==> src/rtl/pulse_period_meter_if.sv <==
// pulse_period_meter_if
//   Result channel of the pulse period meter. The producer offers a period
//   value with valid; the consumer takes it with ready.
//   Handshake: a transfer happens on any clk edge where valid && ready are
//   both 1. Once raised, valid stays 1 and period stays stable until a
//   transfer occurs. The one exception is a newer measurement, which may
//   replace period while valid is held.
//   Signals:
//     period  producer -> consumer  measured rising-edge spacing
//     valid   producer -> consumer  period holds an unconsumed measurement
//     ready   consumer -> producer  consumer accepts period this cycle
interface pulse_period_meter_if #(
   parameter int CNT_BITS = 8
);
   logic [CNT_BITS-1:0] period;
   logic                valid;
   logic                ready;

   modport master (output period, output valid, input ready);
   modport slave  (input period, input valid, output ready);
endinterface

==> src/rtl/pulse_period_meter.sv <==
// pulse_period_meter
//   Measures the spacing between rising edges of a pulse train, counted in
//   clk_en ticks. Each completed period is offered on the res channel.
//   Ports:
//     clk        system clock, posedge
//     reset      asynchronous active-low reset
//     clk_en     tick qualifier; state (edge detector included) holds when 0
//     en         measurement enable; 0 forces IDLE and clears the flags
//     in         pulse input, synchronous to clk
//     res        result channel (period / valid / ready), master side
//     overflow   sticky: a spacing exceeded 2^CNT_BITS-1 ticks
//     missed     sticky: a result overwrote an unconsumed one
//     busy       1 while measuring (state MEASURE)
//     state_dbg  current FSM state encoding
module pulse_period_meter #(
   parameter int CNT_BITS = 8
) (
   input  logic                      clk,
   input  logic                      reset,
   input  logic                      clk_en,
   input  logic                      en,
   input  logic                      in,
   pulse_period_meter_if.master      res,
   output logic                      overflow,
   output logic                      missed,
   output logic                      busy,
   output logic [1:0]                state_dbg
);

   typedef enum logic [1:0] {
      IDLE    = 2'd0,
      ARMED   = 2'd1,
      MEASURE = 2'd2
   } state_t;

   localparam logic [CNT_BITS-1:0] CNT_MAX = '1;
   localparam logic [CNT_BITS-1:0] CNT_ONE = CNT_BITS'(1);

   state_t              state;
   logic [CNT_BITS-1:0] cnt;
   logic                in_d;
   logic                rise;
   logic                xfer;
   logic                new_res;

   // Edge detection only counts on tick cycles; in_d holds otherwise.
   assign rise    = clk_en & in & ~in_d;
   assign xfer    = res.valid & res.ready;
   assign new_res = rise & (state == MEASURE);

   assign state_dbg = state;

   always_ff @(posedge clk or negedge reset) begin
      if (!reset) begin
         state      <= IDLE;
         cnt        <= '0;
         in_d       <= 1'b0;
         res.period <= '0;
         res.valid  <= 1'b0;
         overflow   <= 1'b0;
         missed     <= 1'b0;
         busy       <= 1'b0;
      end else begin
         // in_d keeps tracking while disabled so re-enabling with in high
         // does not look like a fresh rising edge.
         if (clk_en) in_d <= in;

         if (!en) begin
            // Disable acts on every edge, ticked or not; period keeps its value.
            state     <= IDLE;
            cnt       <= '0;
            res.valid <= 1'b0;
            overflow  <= 1'b0;
            missed    <= 1'b0;
            busy      <= 1'b0;
         end else begin
            // Output channel: runs on every edge, independent of clk_en.
            // A result arriving together with a transfer replaces the consumed
            // value without counting as a miss.
            if (new_res) begin
               res.period <= cnt;
               res.valid  <= 1'b1;
               if (res.valid && !xfer) missed <= 1'b1;
            end else if (xfer) begin
               res.valid <= 1'b0;
            end

            if (clk_en) begin
               case (state)
                  IDLE: begin
                     state <= ARMED;
                     busy  <= 1'b0;
                  end
                  ARMED: begin
                     if (rise) begin
                        cnt   <= CNT_ONE;
                        state <= MEASURE;
                        busy  <= 1'b1;
                     end
                  end
                  MEASURE: begin
                     if (rise) begin
                        cnt <= CNT_ONE;
                     end else if (cnt == CNT_MAX) begin
                        // Spacing too long to represent: drop it and wait
                        // for the next rise to start over.
                        overflow <= 1'b1;
                        cnt      <= '0;
                        state    <= ARMED;
                        busy     <= 1'b0;
                     end else begin
                        cnt <= cnt + CNT_ONE;
                     end
                  end
                  default: begin
                     state <= IDLE;
                     busy  <= 1'b0;
                  end
               endcase
            end
         end
      end
   end

endmodule
==> src/flat_wrapper.sv <==
// flat-port wrapper written by rule: the top's interface ports become plain ports
module pulse_period_meter_flat 
#(
   parameter int CNT_BITS = 8
)
  (clk, reset, clk_en, en, in, overflow, missed, busy, state_dbg, res_period, res_valid, res_ready);
  pulse_period_meter_if #(.CNT_BITS(CNT_BITS)) res_i ();
  input  logic clk;
  input  logic reset;
  input  logic clk_en;
  input  logic en;
  input  logic in;
  output logic overflow;
  output logic missed;
  output logic busy;
  output logic [1:0] state_dbg;
  output wire logic [$bits(res_i.period)-1:0] res_period;
  output wire logic [$bits(res_i.valid)-1:0] res_valid;
  input wire logic [$bits(res_i.ready)-1:0] res_ready;
  assign res_period = res_i.period;
  assign res_valid = res_i.valid;
  assign res_i.ready = res_ready;
  pulse_period_meter #(.CNT_BITS(CNT_BITS)) u_core (.clk(clk), .reset(reset), .clk_en(clk_en), .en(en), .in(in), .res(res_i), .overflow(overflow), .missed(missed), .busy(busy), .state_dbg(state_dbg));
endmodule
==> config.mk <==
export PLATFORM = ihp-sg13g2
export DESIGN_NAME = pulse_period_meter_flat
export DESIGN_NICKNAME = d
export VERILOG_FILES = /design/src/rtl/pulse_period_meter_if.sv /design/src/rtl/pulse_period_meter.sv /design/src/flat_wrapper.sv
export SDC_FILE = /design/constraint.sdc
export NUM_CORES = 1
export LEC_CHECK = 0
export BUFFER_PORTS_ARGS = -buffer_cell sg13g2_buf_4
export CORE_UTILIZATION = 50
export DETAILED_ROUTE_END_ITERATION = 16
export GPL_TIMING_DRIVEN = 0
export PLACE_DENSITY = 0.8
export SYNTH_ARGS = -nofsm -noshare
export SYNTH_HDL_FRONTEND = slang
export SYNTH_SLANG_ARGS = --single-unit
==> constraint.sdc <==
create_clock -name clk -period 1.6 [get_ports clk]
set_input_delay 0.08 -clock clk [delete_from_list [all_inputs] [get_ports clk]]
set_output_delay 0.08 -clock clk [all_outputs]
set_load 0.01 [all_outputs]
==> flow_summary.json, run 1 <==
{
  "wire_per_inst_microns": 23.97,
  "synth.area.top_cells": "dfrbpq_1 (53%), mux2_1 (7.1%), o21ai_1 (4.4%)",
  "rows": 16,
  "synth_simple_gate_area_share_pct": 18.67,
  "cp.arrival_ns": 1.31,
  "rrSetupSlack_ns": 0.36,
  "finalPower_mw": 1.003,
  "syn-num-nets": 117,
  "postSynthCellCount": 111,
  "status": "finished, final reports clean",
  "rsz0062_at_grt": "false",
  "max-slew-margin-rel_pct": 88.68,
  "ios": 20,
  "synth_comb_area_leader": "simple AND/OR/NAND/NOR gates",
  "slew_viol_final": 0,
  "rr_worst_depth": 6,
  "peakVddDrop_v": 0.002238,
  "area_growth_pct": 18.04,
  "post_cts_resized": 0,
  "die_h_microns": 98.90,
  "worstSetupEndpointType": "flip-flop",
  "ys_top_cells_by_count": "dfrbpq_1 (22), inv_1 (12), o21ai_1 (10), mux2_1 (8), a22oi_1 (7)",
  "drv_fanout": 0,
  "fin_ws_ns": 0.3638,
  "p_int_uw": 852.0,
  "initialDrtViolationCount": 78,
  "hpwl_microns": 2685,
  "timing.setup.tns_ns": 0,
  "fin_nets": 149,
  "seqPwrFrac_pct": 75.1,
  "dpl_cell_area_sq_um": 2353,
  "core_sq_um": 3832,
  "ant_nets": 0,
  "min_to": "u_core.res.valid",
  "seqCellArea_sq_um": 1078,
  "power_density_nw_per_um2": 416.1,
  "antenna_found_initial": 0,
  "start_util_pct": 53.27,
  "stdcell_area_sq_um": 2410,
  "power_leakage_nw": 104.6,
  "clockBufferDepth": 2,
  "insertion_delay_ns": 0.20,
  "use_metal4_pct": 0,
  "multiInputGateArea_sq_um": 814.7,
  "path_max_fanout": 8,
  "cts.clk_slew.worst_paths_ns": 0.06,
  "grt_max_degree": 9,
  "n_antenna_cell": 0,
  "path_class": "reg -> reg",
  "drc": 0,
  "grt_pass1_wl_microns": 5695,
  "worst_ep_required_time_ns": 1.67,
  "synth_seq_cells": 22,
  "p_sw_uw": 150.5,
  "sw_frac_of_total_pct": 15.01,
  "synth-xor-area-share_pct": 0,
  "timing.final.crit_share_pct": 77.26,
  "die_w_microns": 98.90,
  "reg2reg_to": "u_core.cnt[7]",
  "tightest_slew_ns": 0.2837,
  "synth_compound_area_share_pct": 12.17,
  "holdCritPathClass": "in -> reg",
  "num-fill-cells": 188,
  "clock-sinks": 22,
  "grt_pass1_vias": 903,
  "drive_gt1_share_pct": 23.08,
  "min_period_ns": 1.236,
  "cts_setup_buffers": 0,
  "r2r_start": "u_core.cnt[0]",
  "finalWeightedCongestion": 0.4710,
  "synthMuxAreaShare_pct": 9.068,
  "num_tap_cells": 0,
  "skew_ns": 0.006339,
  "gr-max-usage-layer": "Metal2",
  "p_clk_share_pct": 17.6,
  "cts_buffers": 5,
  "num_vias": 900,
  "wl_microns": 3428,
  "vias_per_cell": 6.294,
  "port_buffers": 18,
  "netlist_area_sq_um": 2041,
  "start_kind": "flip-flop",
  "holdPathStages": 3,
  "root_buffer": "buf_2",
  "comb_power_share_pct": 7.3,
  "synth_ff_type": "dfrbpq_1",
  "grt_overflow": 0,
  "fmax_mhz": 808.9,
  "ys_warn_count": 1,
  "setup_viol": 0,
  "gr-usage-metal2_pct": 15.40,
  "yosys.area.top_type": "dfrbpq_1",
  "min_from": "en",
  "synthDominantCellAreaShare_pct": 52.81,
  "dr.pass1.iters": 4,
  "cts_tree": "done",
  "grtUsageTotal_pct": 5.547,
  "yosysSeqAreaShare_pct": 52.81,
  "synth.most_common_cell": "dfrbpq_1",
  "h-tree-depth": 2,
  "synth.distinct_cells": 25,
  "fp.dieArea_sq_um": 9780,
  "cts-hold-fix-buffers": 0,
  "hold_viol_final": 0,
  "avgSynthCellArea_sq_um": 18.39,
  "maxCapViolations": 0,
  "pre_cts_slack_ns": 0.3943,
  "gr-usage-metal3_pct": 7.781
}
==> per-layer routing <==
| layer | routed length (microns) | vias up | part of all wire (%) |
|---|---|---|---|
| Metal1 | - | 479 | - |
| Metal2 | 1896 | 397 | 55 |
| Metal3 | 1407 | 21 | 41 |
| Metal4 | 102 | 3 | 3.0 |
| Metal5 | 23 | - | 0.67 |
==> sequential cells by signal (all words and copies together), names as in the netlist <==
| signal | flops |
|---|---|
| u_core.cnt | 8 |
| u_core.res.period | 8 |
| u_core.state_dbg | 2 |
| u_core.in_d | 1 |
| u_core.missed | 1 |
| u_core.overflow | 1 |
| u_core.res.valid | 1 |
==> layout by cell type, fill, tap and decap left out <==
master | Yosys | routed
and4_2 | 1 | 1
nand4_1 | 5 | 5
nor2b_1 | 4 | 4
nor2_1 | 5 | 5
a221oi_1 | 1 | 1
or3_1 | 3 | 3
a21oi_1 | 6 | 6
mux2_1 | 8 | 8
mux2_2 | 2 | 2
nor2_2 | 1 | 1
a22oi_1 | 7 | 7
or4_1 | 2 | 2
dfrbpq_1 | 22 | 22
nor2b_2 | 1 | 1
a21o_1 | 1 | 1
or3_2 | 1 | 1
buf_4 | 2 | 20
nand3b_1 | 3 | 3
buf_1 | 1 | 8
inv_1 | 12 | 14
nand3_1 | 3 | 3
nand2_1 | 3 | 3
o21ai_1 | 10 | 10
buf_2 | 0 | 5
buf_8 | 2 | 2
nor3_1 | 5 | 5
==> how the worst max path moves through the flow <==
stage / from / to / slack, ns
after global placement: u_core.state_dbg[1] / u_core.res.period[0] / 0.59
after floorplan: u_core.state_dbg[1] / u_core.res.period[0] / 0.66
after global routing: u_core.cnt[0] / u_core.cnt[7] / 0.26
after CTS: u_core.cnt[0] / u_core.cnt[7] / 0.37
after detailed placement: u_core.cnt[0] / u_core.cnt[7] / 0.39
final: u_core.cnt[0] / u_core.cnt[7] / 0.36
==> critical path: stages, from the launching register on <==
cell,delay [ns]
dfrbpq_1,0.20
buf_8,0.07
buf_1,0.16
and4_2,0.26
nand3_1,0.16
or4_1,0.22
o21ai_1,0.04
==> power groups by stage <==
stage | combinational (mW) | sequential [mW] | clock (mW)
4_1_cts | 0.0731 | 0.753 | 0.182
2_1_floorplan | 0.0383 | 0.768 | 0
3_5_place_dp | 0.0729 | 0.767 | 0
3_3_place_gp | 0.0662 | 0.767 | 0
6_report | 0.0729 | 0.753 | 0.176
5_1_grt | 0.0797 | 0.752 | 0.204
==> kinds of logic (layout without fill, tap and decap cells) <==
logic type / Yosys count / count (layout)
AO/OA/AOI/OAI: 25 / 25
AND/OR/NAND/NOR: 37 / 37
multiplexers: 10 / 10
buffers and inverters: 17 / 49
flip-flops: 22 / 22
==> metrics by stage <==
step	instances	util, %	hold WS, ns
final	143	62.88	0.04879
after global routing	143	62.88	0.02926
after CTS	143	62.88	0.03728
after detailed placement	136	61.41	0.2560
after global placement	129	60.09	0.2582
after floorplan	111	-	0.1646
==> final cells by class <==
cell class | count | share of cell area, %
repair buffers | 25 | 12.95
plain buffers | 5 | 3.464
clock buffers | 5 | 1.883
inverters | 12 | 2.711
flip-flops and latches | 22 | 44.73
multi-input cells | 72 | 33.81
clock inverters | 2 | 0.4518
(Power assumes the default switching activity.)
==> run 2, diff against run 1 <==
--- a/config.mk
+++ b/config.mk
@@ -5,9 +5,11 @@
 export SDC_FILE = /design/constraint.sdc
 export NUM_CORES = 1
 export LEC_CHECK = 0
+export ABC_AREA = 1
 export BUFFER_PORTS_ARGS = -buffer_cell sg13g2_buf_4
-export CORE_UTILIZATION = 50
+export CORE_AREA = 18 18 81 84
 export DETAILED_ROUTE_END_ITERATION = 16
+export DIE_AREA = 0 0 99 102
 export GPL_TIMING_DRIVEN = 0
 export PLACE_DENSITY = 0.8
 export SYNTH_ARGS = -nofsm -noshare
==> constraint.sdc (replaced) <==
create_clock -name clk -period 1 [get_ports clk]
set_input_delay 0.05 -clock clk [delete_from_list [all_inputs] [get_ports clk]]
set_output_delay 0.05 -clock clk [all_outputs]
set_load 0.01 [all_outputs]
==> flow_summary.json, run 2 <==
{
  "postSynthCellCount": 106,
  "avgSynthCellArea_sq_um": 17.25,
  "num-fill-cells": 190,
  "use_metal4_pct": 0,
  "rows": 17,
  "crit_path_start": "u_core.state_dbg[0]",
  "grtUsageTotal_pct": 5.100,
  "netlist_area_sq_um": 1829,
  "cts.clk_slew.worst_paths_ns": 0.07,
  "fin_nets": 178,
  "synth.area.top_cells": "dfrbpq_1 (59%), o21ai_1 (6.4%), a21oi_1 (5.5%)",
  "grt_pass1_wl_microns": 5536,
  "drc": 0,
  "synth.distinct_cells": 19,
  "status": "finished with violations",
  "path_class": "reg -> reg",
  "max-slew-margin-rel_pct": 89.85,
  "path_cells": "buf_1 -> nor2b_2 -> buf_2 -> o21ai_1 -> nand2_2 -> inv_4 -> a21oi_1 -> o21ai_1",
  "peakVddDrop_v": 0.004520,
  "core_sq_um": 4010,
  "fmax_mhz": 946.4,
  "tightest_slew_ns": 0.2545,
  "fin_ws_ns": -0.05661,
  "multiInputGateArea_sq_um": 702.2,
  "ys_top_cells_by_count": "dfrbpq_1 (22), o21ai_1 (13), nand2_1 (12), a21oi_1 (11), inv_1 (10)",
  "gr-max-usage-layer": "Metal2",
  "holdCritPathClass": "in -> reg",
  "wire_per_inst_microns": 22.15,
  "setup_viol": 8,
  "die_h_microns": 102,
  "cp_slowest_cell": "dfrbpq_2",
  "timing.setup.tns_ns": -0.1965,
  "cts_tree": "done",
  "seqCellArea_sq_um": 1087,
  "vias_per_cell": 5.651,
  "worstSetupEndpointType": "flip-flop",
  "dr.pass1.iters": 4,
  "maxCapViolations": 0,
  "grt_pass1_vias": 928,
  "slowest_delay_ns": 0.22,
  "crit_path_end": "u_core.cnt[6]",
  "skew_ns": 0.006847,
  "dp.cells": 130,
  "die_w_microns": 99,
  "power_density_nw_per_um2": 662.7,
  "finalWeightedCongestion": 0.4749,
  "finalPower_mw": 1.727,
  "synth_ff_type": "dfrbpq_1",
  "stdcell_count": 172,
  "slew_viol_final": 0,
  "initialDrtViolationCount": 78,
  "timing.final.crit_share_pct": 105.7,
  "gr-usage-metal3_pct": 7.841,
  "start_kind": "flip-flop",
  "cp.arrival_ns": 1.12,
  "num_tap_cells": 0,
  "ys_warn_count": 1,
  "syn-num-nets": 112,
  "area_growth_pct": 42.46,
  "final_cell_mix": "buf_1 (35), buf_4 (20), dfrbpq_1 (17), o21ai_1 (13), inv_1 (12)",
  "crit_path_frequent_cell": "o21ai_1",
  "worst_ep_required_time_ns": 1.06,
  "synth.most_common_cell": "dfrbpq_1",
  "gr-usage-metal2_pct": 13.07,
  "min_period_ns": 1.057,
  "violations": "negative setup slack",
  "ant_nets": 0,
  "insertion_delay_ns": 0.20,
  "grt_max_degree": 9,
  "path_max_fanout": 4,
  "wl_microns": 3809,
  "drv_fanout": 0,
  "layout_commonest_cell": "buf_1",
  "r2r_start": "u_core.state_dbg[0]",
  "rr_worst_depth": 8,
  "num_vias": 972,
  "rrSetupSlack_ns": -0.06,
  "reg2reg_to": "u_core.cnt[6]",
  "fp.dieArea_sq_um": 10100,
  "synthDominantCellAreaShare_pct": 58.93,
  "drive_gt1_share_pct": 32.56,
  "root_buffer": "buf_2",
  "synth_seq_cells": 22,
  "clock-sinks": 22,
  "cts_buffers": 5,
  "hpwl_microns": 2421,
  "power_leakage_nw": 108.2,
  "pre_cts_slack_ns": -0.2212,
  "hold_viol_final": 0,
  "port_buffers": 18,
  "start_util_pct": 45.61,
  "yosys.area.top_type": "dfrbpq_1",
  "clockBufferDepth": 2,
  "rsz0062_at_grt": "true",
  "h-tree-depth": 2,
  "n_antenna_cell": 0,
  "antenna_found_initial": 0,
  "ios": 20,
  "yosysSeqAreaShare_pct": 58.93,
  "grt_overflow": 0
}
-- run 2: cell count changes after synthesis, moves of 3 or more --
cell	before	now
nand2_1	3	12
a22oi_1	7	0
a21oi_1	6	11
mux2_1	8	3
nor3_1	5	0
nor2_1	5	9
nand2_2	0	3
nand3_1	3	6
nand3b_1	3	0
o21ai_1	10	13
or3_1	3	0
-- run 2: final cells by class --
class | count | share of cell area, %
Sequential cell | 22 | 41.71
Multi-Input combinational cell | 69 | 26.95
Timing Repair Buffer | 59 | 24.65
Inverter | 12 | 2.786
Clock buffer | 5 | 1.741
Buffer | 3 | 1.741
Clock inverter | 2 | 0.4178
-- run 2: worst min path at each step --
stage            from            end  slack (ns)  depth (start not counted)
3_3_place_gp   clk_en    u_core.in_d        0.22                          2
3_5_place_dp   clk_en    u_core.in_d        0.22                          2
4_1_cts        clk_en    u_core.in_d       0.003                          2
2_1_floorplan  clk_en    u_core.in_d        0.13                          1
6_report           en  u_core.cnt[2]        0.02                          3
5_1_grt            en  u_core.cnt[2]      0.0003                          3
-- run 2: what timing repair did --
| item | CTS | global route |
|---|---|---|
| setup endpoints to repair | 20 | 19 |
| pin swaps | 4 | 15 |
| gates resized for setup | 9 | 19 |
| setup buffers | 10 | 25 |
| hold buffers | 0 | 2 |
| endpoints found under the hold margin | 0 | 1 |
| gates cloned | 0 | 0 |
-- run 2: cells by family after synthesis --
logic type,after synthesis,share of synthesized area [%]
AOI/OAI and AO/OA,26,13.29
buffers and inverters,15,5.754
DFF,22,58.93
and+or+nand+nor,40,19.05
muxes,3,2.976
-- run 2: through the flow --
step / cell area [sq um] / hold slack (ns) / util (%)
after CTS: 2284 / 0.002673 / 56.97
after detailed placement: 2134 / 0.2224 / 53.21
after global placement: 2090 / 0.2187 / 52.13
after floorplan: 1829 / 0.1308 / -
after global routing: 2605 / 0.0003486 / 64.98
final: 2605 / 0.02043 / 64.98
-- run 2: routing by layer --
metal | wire, microns | share of wire [%]
Metal2 | 2066 | 54
Metal3 | 1489 | 39
Metal4 | 254 | 6.7
Metal5 | 0 | 0
-- run 2: report_power, final --
group          switching [mW]  internal (mW)
combinational           0.103          0.100
sequential             0.0118           1.22
clock                   0.190          0.106
-- run 2: critical path: cells and delay by family, from the launching register on --
kind / cells / cell delay [ns]
compound gates: 3 / 0.31
simple gates: 2 / 0.17
buf+inv: 3 / 0.22
flops: 1 / 0.22
==> run 3, diff against run 2 <==
--- a/config.mk
+++ b/config.mk
@@ -12,6 +12,7 @@
 export DIE_AREA = 0 0 99 102
 export GPL_TIMING_DRIVEN = 0
 export PLACE_DENSITY = 0.8
+export SKIP_LAST_GASP = 1
 export SYNTH_ARGS = -nofsm -noshare
 export SYNTH_HDL_FRONTEND = slang
 export SYNTH_SLANG_ARGS = --single-unit
==> flow_summary.json, run 3 (synthesis results as in run 2) <==
{
  "status": "finished with violations",
  "violations": "negative setup slack",
  "antenna_found_initial": 0,
  "worst_ep_required_time_ns": 1.09,
  "vias_per_cell": 5.657,
  "multiInputGateArea_sq_um": 711.2,
  "seqCellArea_sq_um": 1087,
  "h-tree-depth": 2,
  "grt_overflow": 0,
  "hold_viol_final": 0,
  "num_tap_cells": 0,
  "dr.pass1.iters": 4,
  "grtUsageTotal_pct": 5.100,
  "cts_buffers": 5,
  "start_util_pct": 45.61,
  "hpwl_microns": 2421,
  "drive_gt1_share_pct": 33.72,
  "maxCapViolations": 0,
  "metal2_length_microns": 2148,
  "pre_cts_slack_ns": -0.2212,
  "drc": 0,
  "wl_metal3_microns": 1529,
  "route.metal4.wl_microns": 236,
  "tightest_slew_ns": 0.2443,
  "finalWeightedCongestion": 0.4749,
  "insertion_delay_ns": 0.20,
  "min_period_ns": 1.018,
  "drv_fanout": 0,
  "clock-sinks": 22,
  "timing.setup.tns_ns": -0.03156,
  "num_vias": 973,
  "stdcell_count": 172,
  "max-slew-margin-rel_pct": 90.26,
  "dpl_cell_area_sq_um": 2134,
  "power_leakage_nw": 108.0,
  "holdPathStages": 3,
  "skew_ns": 0.005988,
  "worstSetupEndpointType": "flip-flop",
  "n_antenna_cell": 0,
  "dp.cells": 130,
  "grt_max_degree": 9,
  "clockBufferDepth": 2,
  "timing.final.crit_share_pct": 101.8,
  "die_h_microns": 102,
  "grt_pass1_wl_microns": 5536,
  "die_w_microns": 99,
  "path_class": "reg -> reg",
  "final_cell_mix": "buf_1 (35), buf_4 (20), dfrbpq_1 (17), o21ai_1 (13), inv_1 (12)",
  "peakVddDrop_v": 0.003929,
  "initialDrtViolationCount": 51,
  "fin_nets": 178,
  "setup_viol": 5,
  "fmax_mhz": 982.7,
  "path_max_fanout": 3,
  "ant_nets": 0,
  "rows": 17,
  "cp.arrival_ns": 1.10,
  "fp.dieArea_sq_um": 10100,
  "wire_per_inst_microns": 22.76,
  "slew_viol_final": 0,
  "grt_pass1_vias": 928,
  "fin_ws_ns": -0.01765,
  "start_kind": "flip-flop",
  "wl_microns": 3915,
  "holdCritPathClass": "in -> reg",
  "rsz0062_at_grt": "true",
  "rr_worst_depth": 7,
  "port_buffers": 18,
  "layout_commonest_cell": "buf_1",
  "stdcell_area_sq_um": 2615,
  "power_density_nw_per_um2": 660.7,
  "ios": 20,
  "cts_tree": "done",
  "cts.clk_slew.worst_paths_ns": 0.07,
  "root_buffer": "buf_2",
  "core_sq_um": 4010,
  "area_growth_pct": 42.96,
  "num-fill-cells": 188
}
==> run 3: where the power goes <==
group / internal [mW] / switching [mW]
logic: 0.101 / 0.106
registers: 1.22 / 0.0117
clock network: 0.106 / 0.187
==> run 3: final timing paths <==
kind | slack (ns) | end | from
max reg2reg | -0.02 | u_core.state_dbg[1] | u_core.cnt[0]
min reg2reg | 0.30 | u_core.res.period[0] | u_core.res.period[0]
max | -0.02 | u_core.state_dbg[1] | u_core.cnt[0]
min in group asynchronous | 0.18 | u_core.res.period[6] | reset
max in group asynchronous | 0.51 | u_core.overflow | reset
min | 0.02 | u_core.cnt[2] | en
==> run 3: stage by stage <==
step	utilization [%]	hold WS [ns]	total power, mW
detailed placement	53.21	0.2224	1.377
global route	65.20	-0.004549	1.778
floorplan	-	0.1308	1.316
CTS	56.88	0.002673	1.664
global placement	52.13	0.2187	1.367
finish	65.20	0.02113	1.727
==> run 3: area by class of cell <==
class                   count  share of cell area (%)
plain buffers               3                   1.735
clock buffers               5                   1.735
inverters                  12                   2.776
clock inverters             2                  0.4164
multi-input cells          69                   27.20
repair buffers             59                   24.57
flip-flops and latches     22                   41.57
==> run 3: timing repair <==
| action | CTS | global route |
|---|---|---|
| resized for setup | 8 | 22 |
| hold buffers | 0 | 2 |
| setup buffers | 10 | 25 |
| pin swaps | 4 | 15 |
| endpoints found under the setup margin | 20 | 19 |
| endpoints found under the hold margin | 0 | 1 |
==> run 3: worst max-delay path: stages (launching register included) <==
cell and delay [ns]:
dfrbpq_2 0.20, nand3_1 0.12, nor3_2 0.12, nand4_1 0.18, nand2_1 0.10, nand2_2 0.06, nand3_1 0.05, nand2_1 0.06
==> run 3: metal layers <==
metal	up-vias	track usage [%]	part of all wire, %
Metal1	501	-	-
Metal2	440	13.07	55
Metal3	32	7.841	39
Metal4	0	0	6.0
Metal5	-	0	0
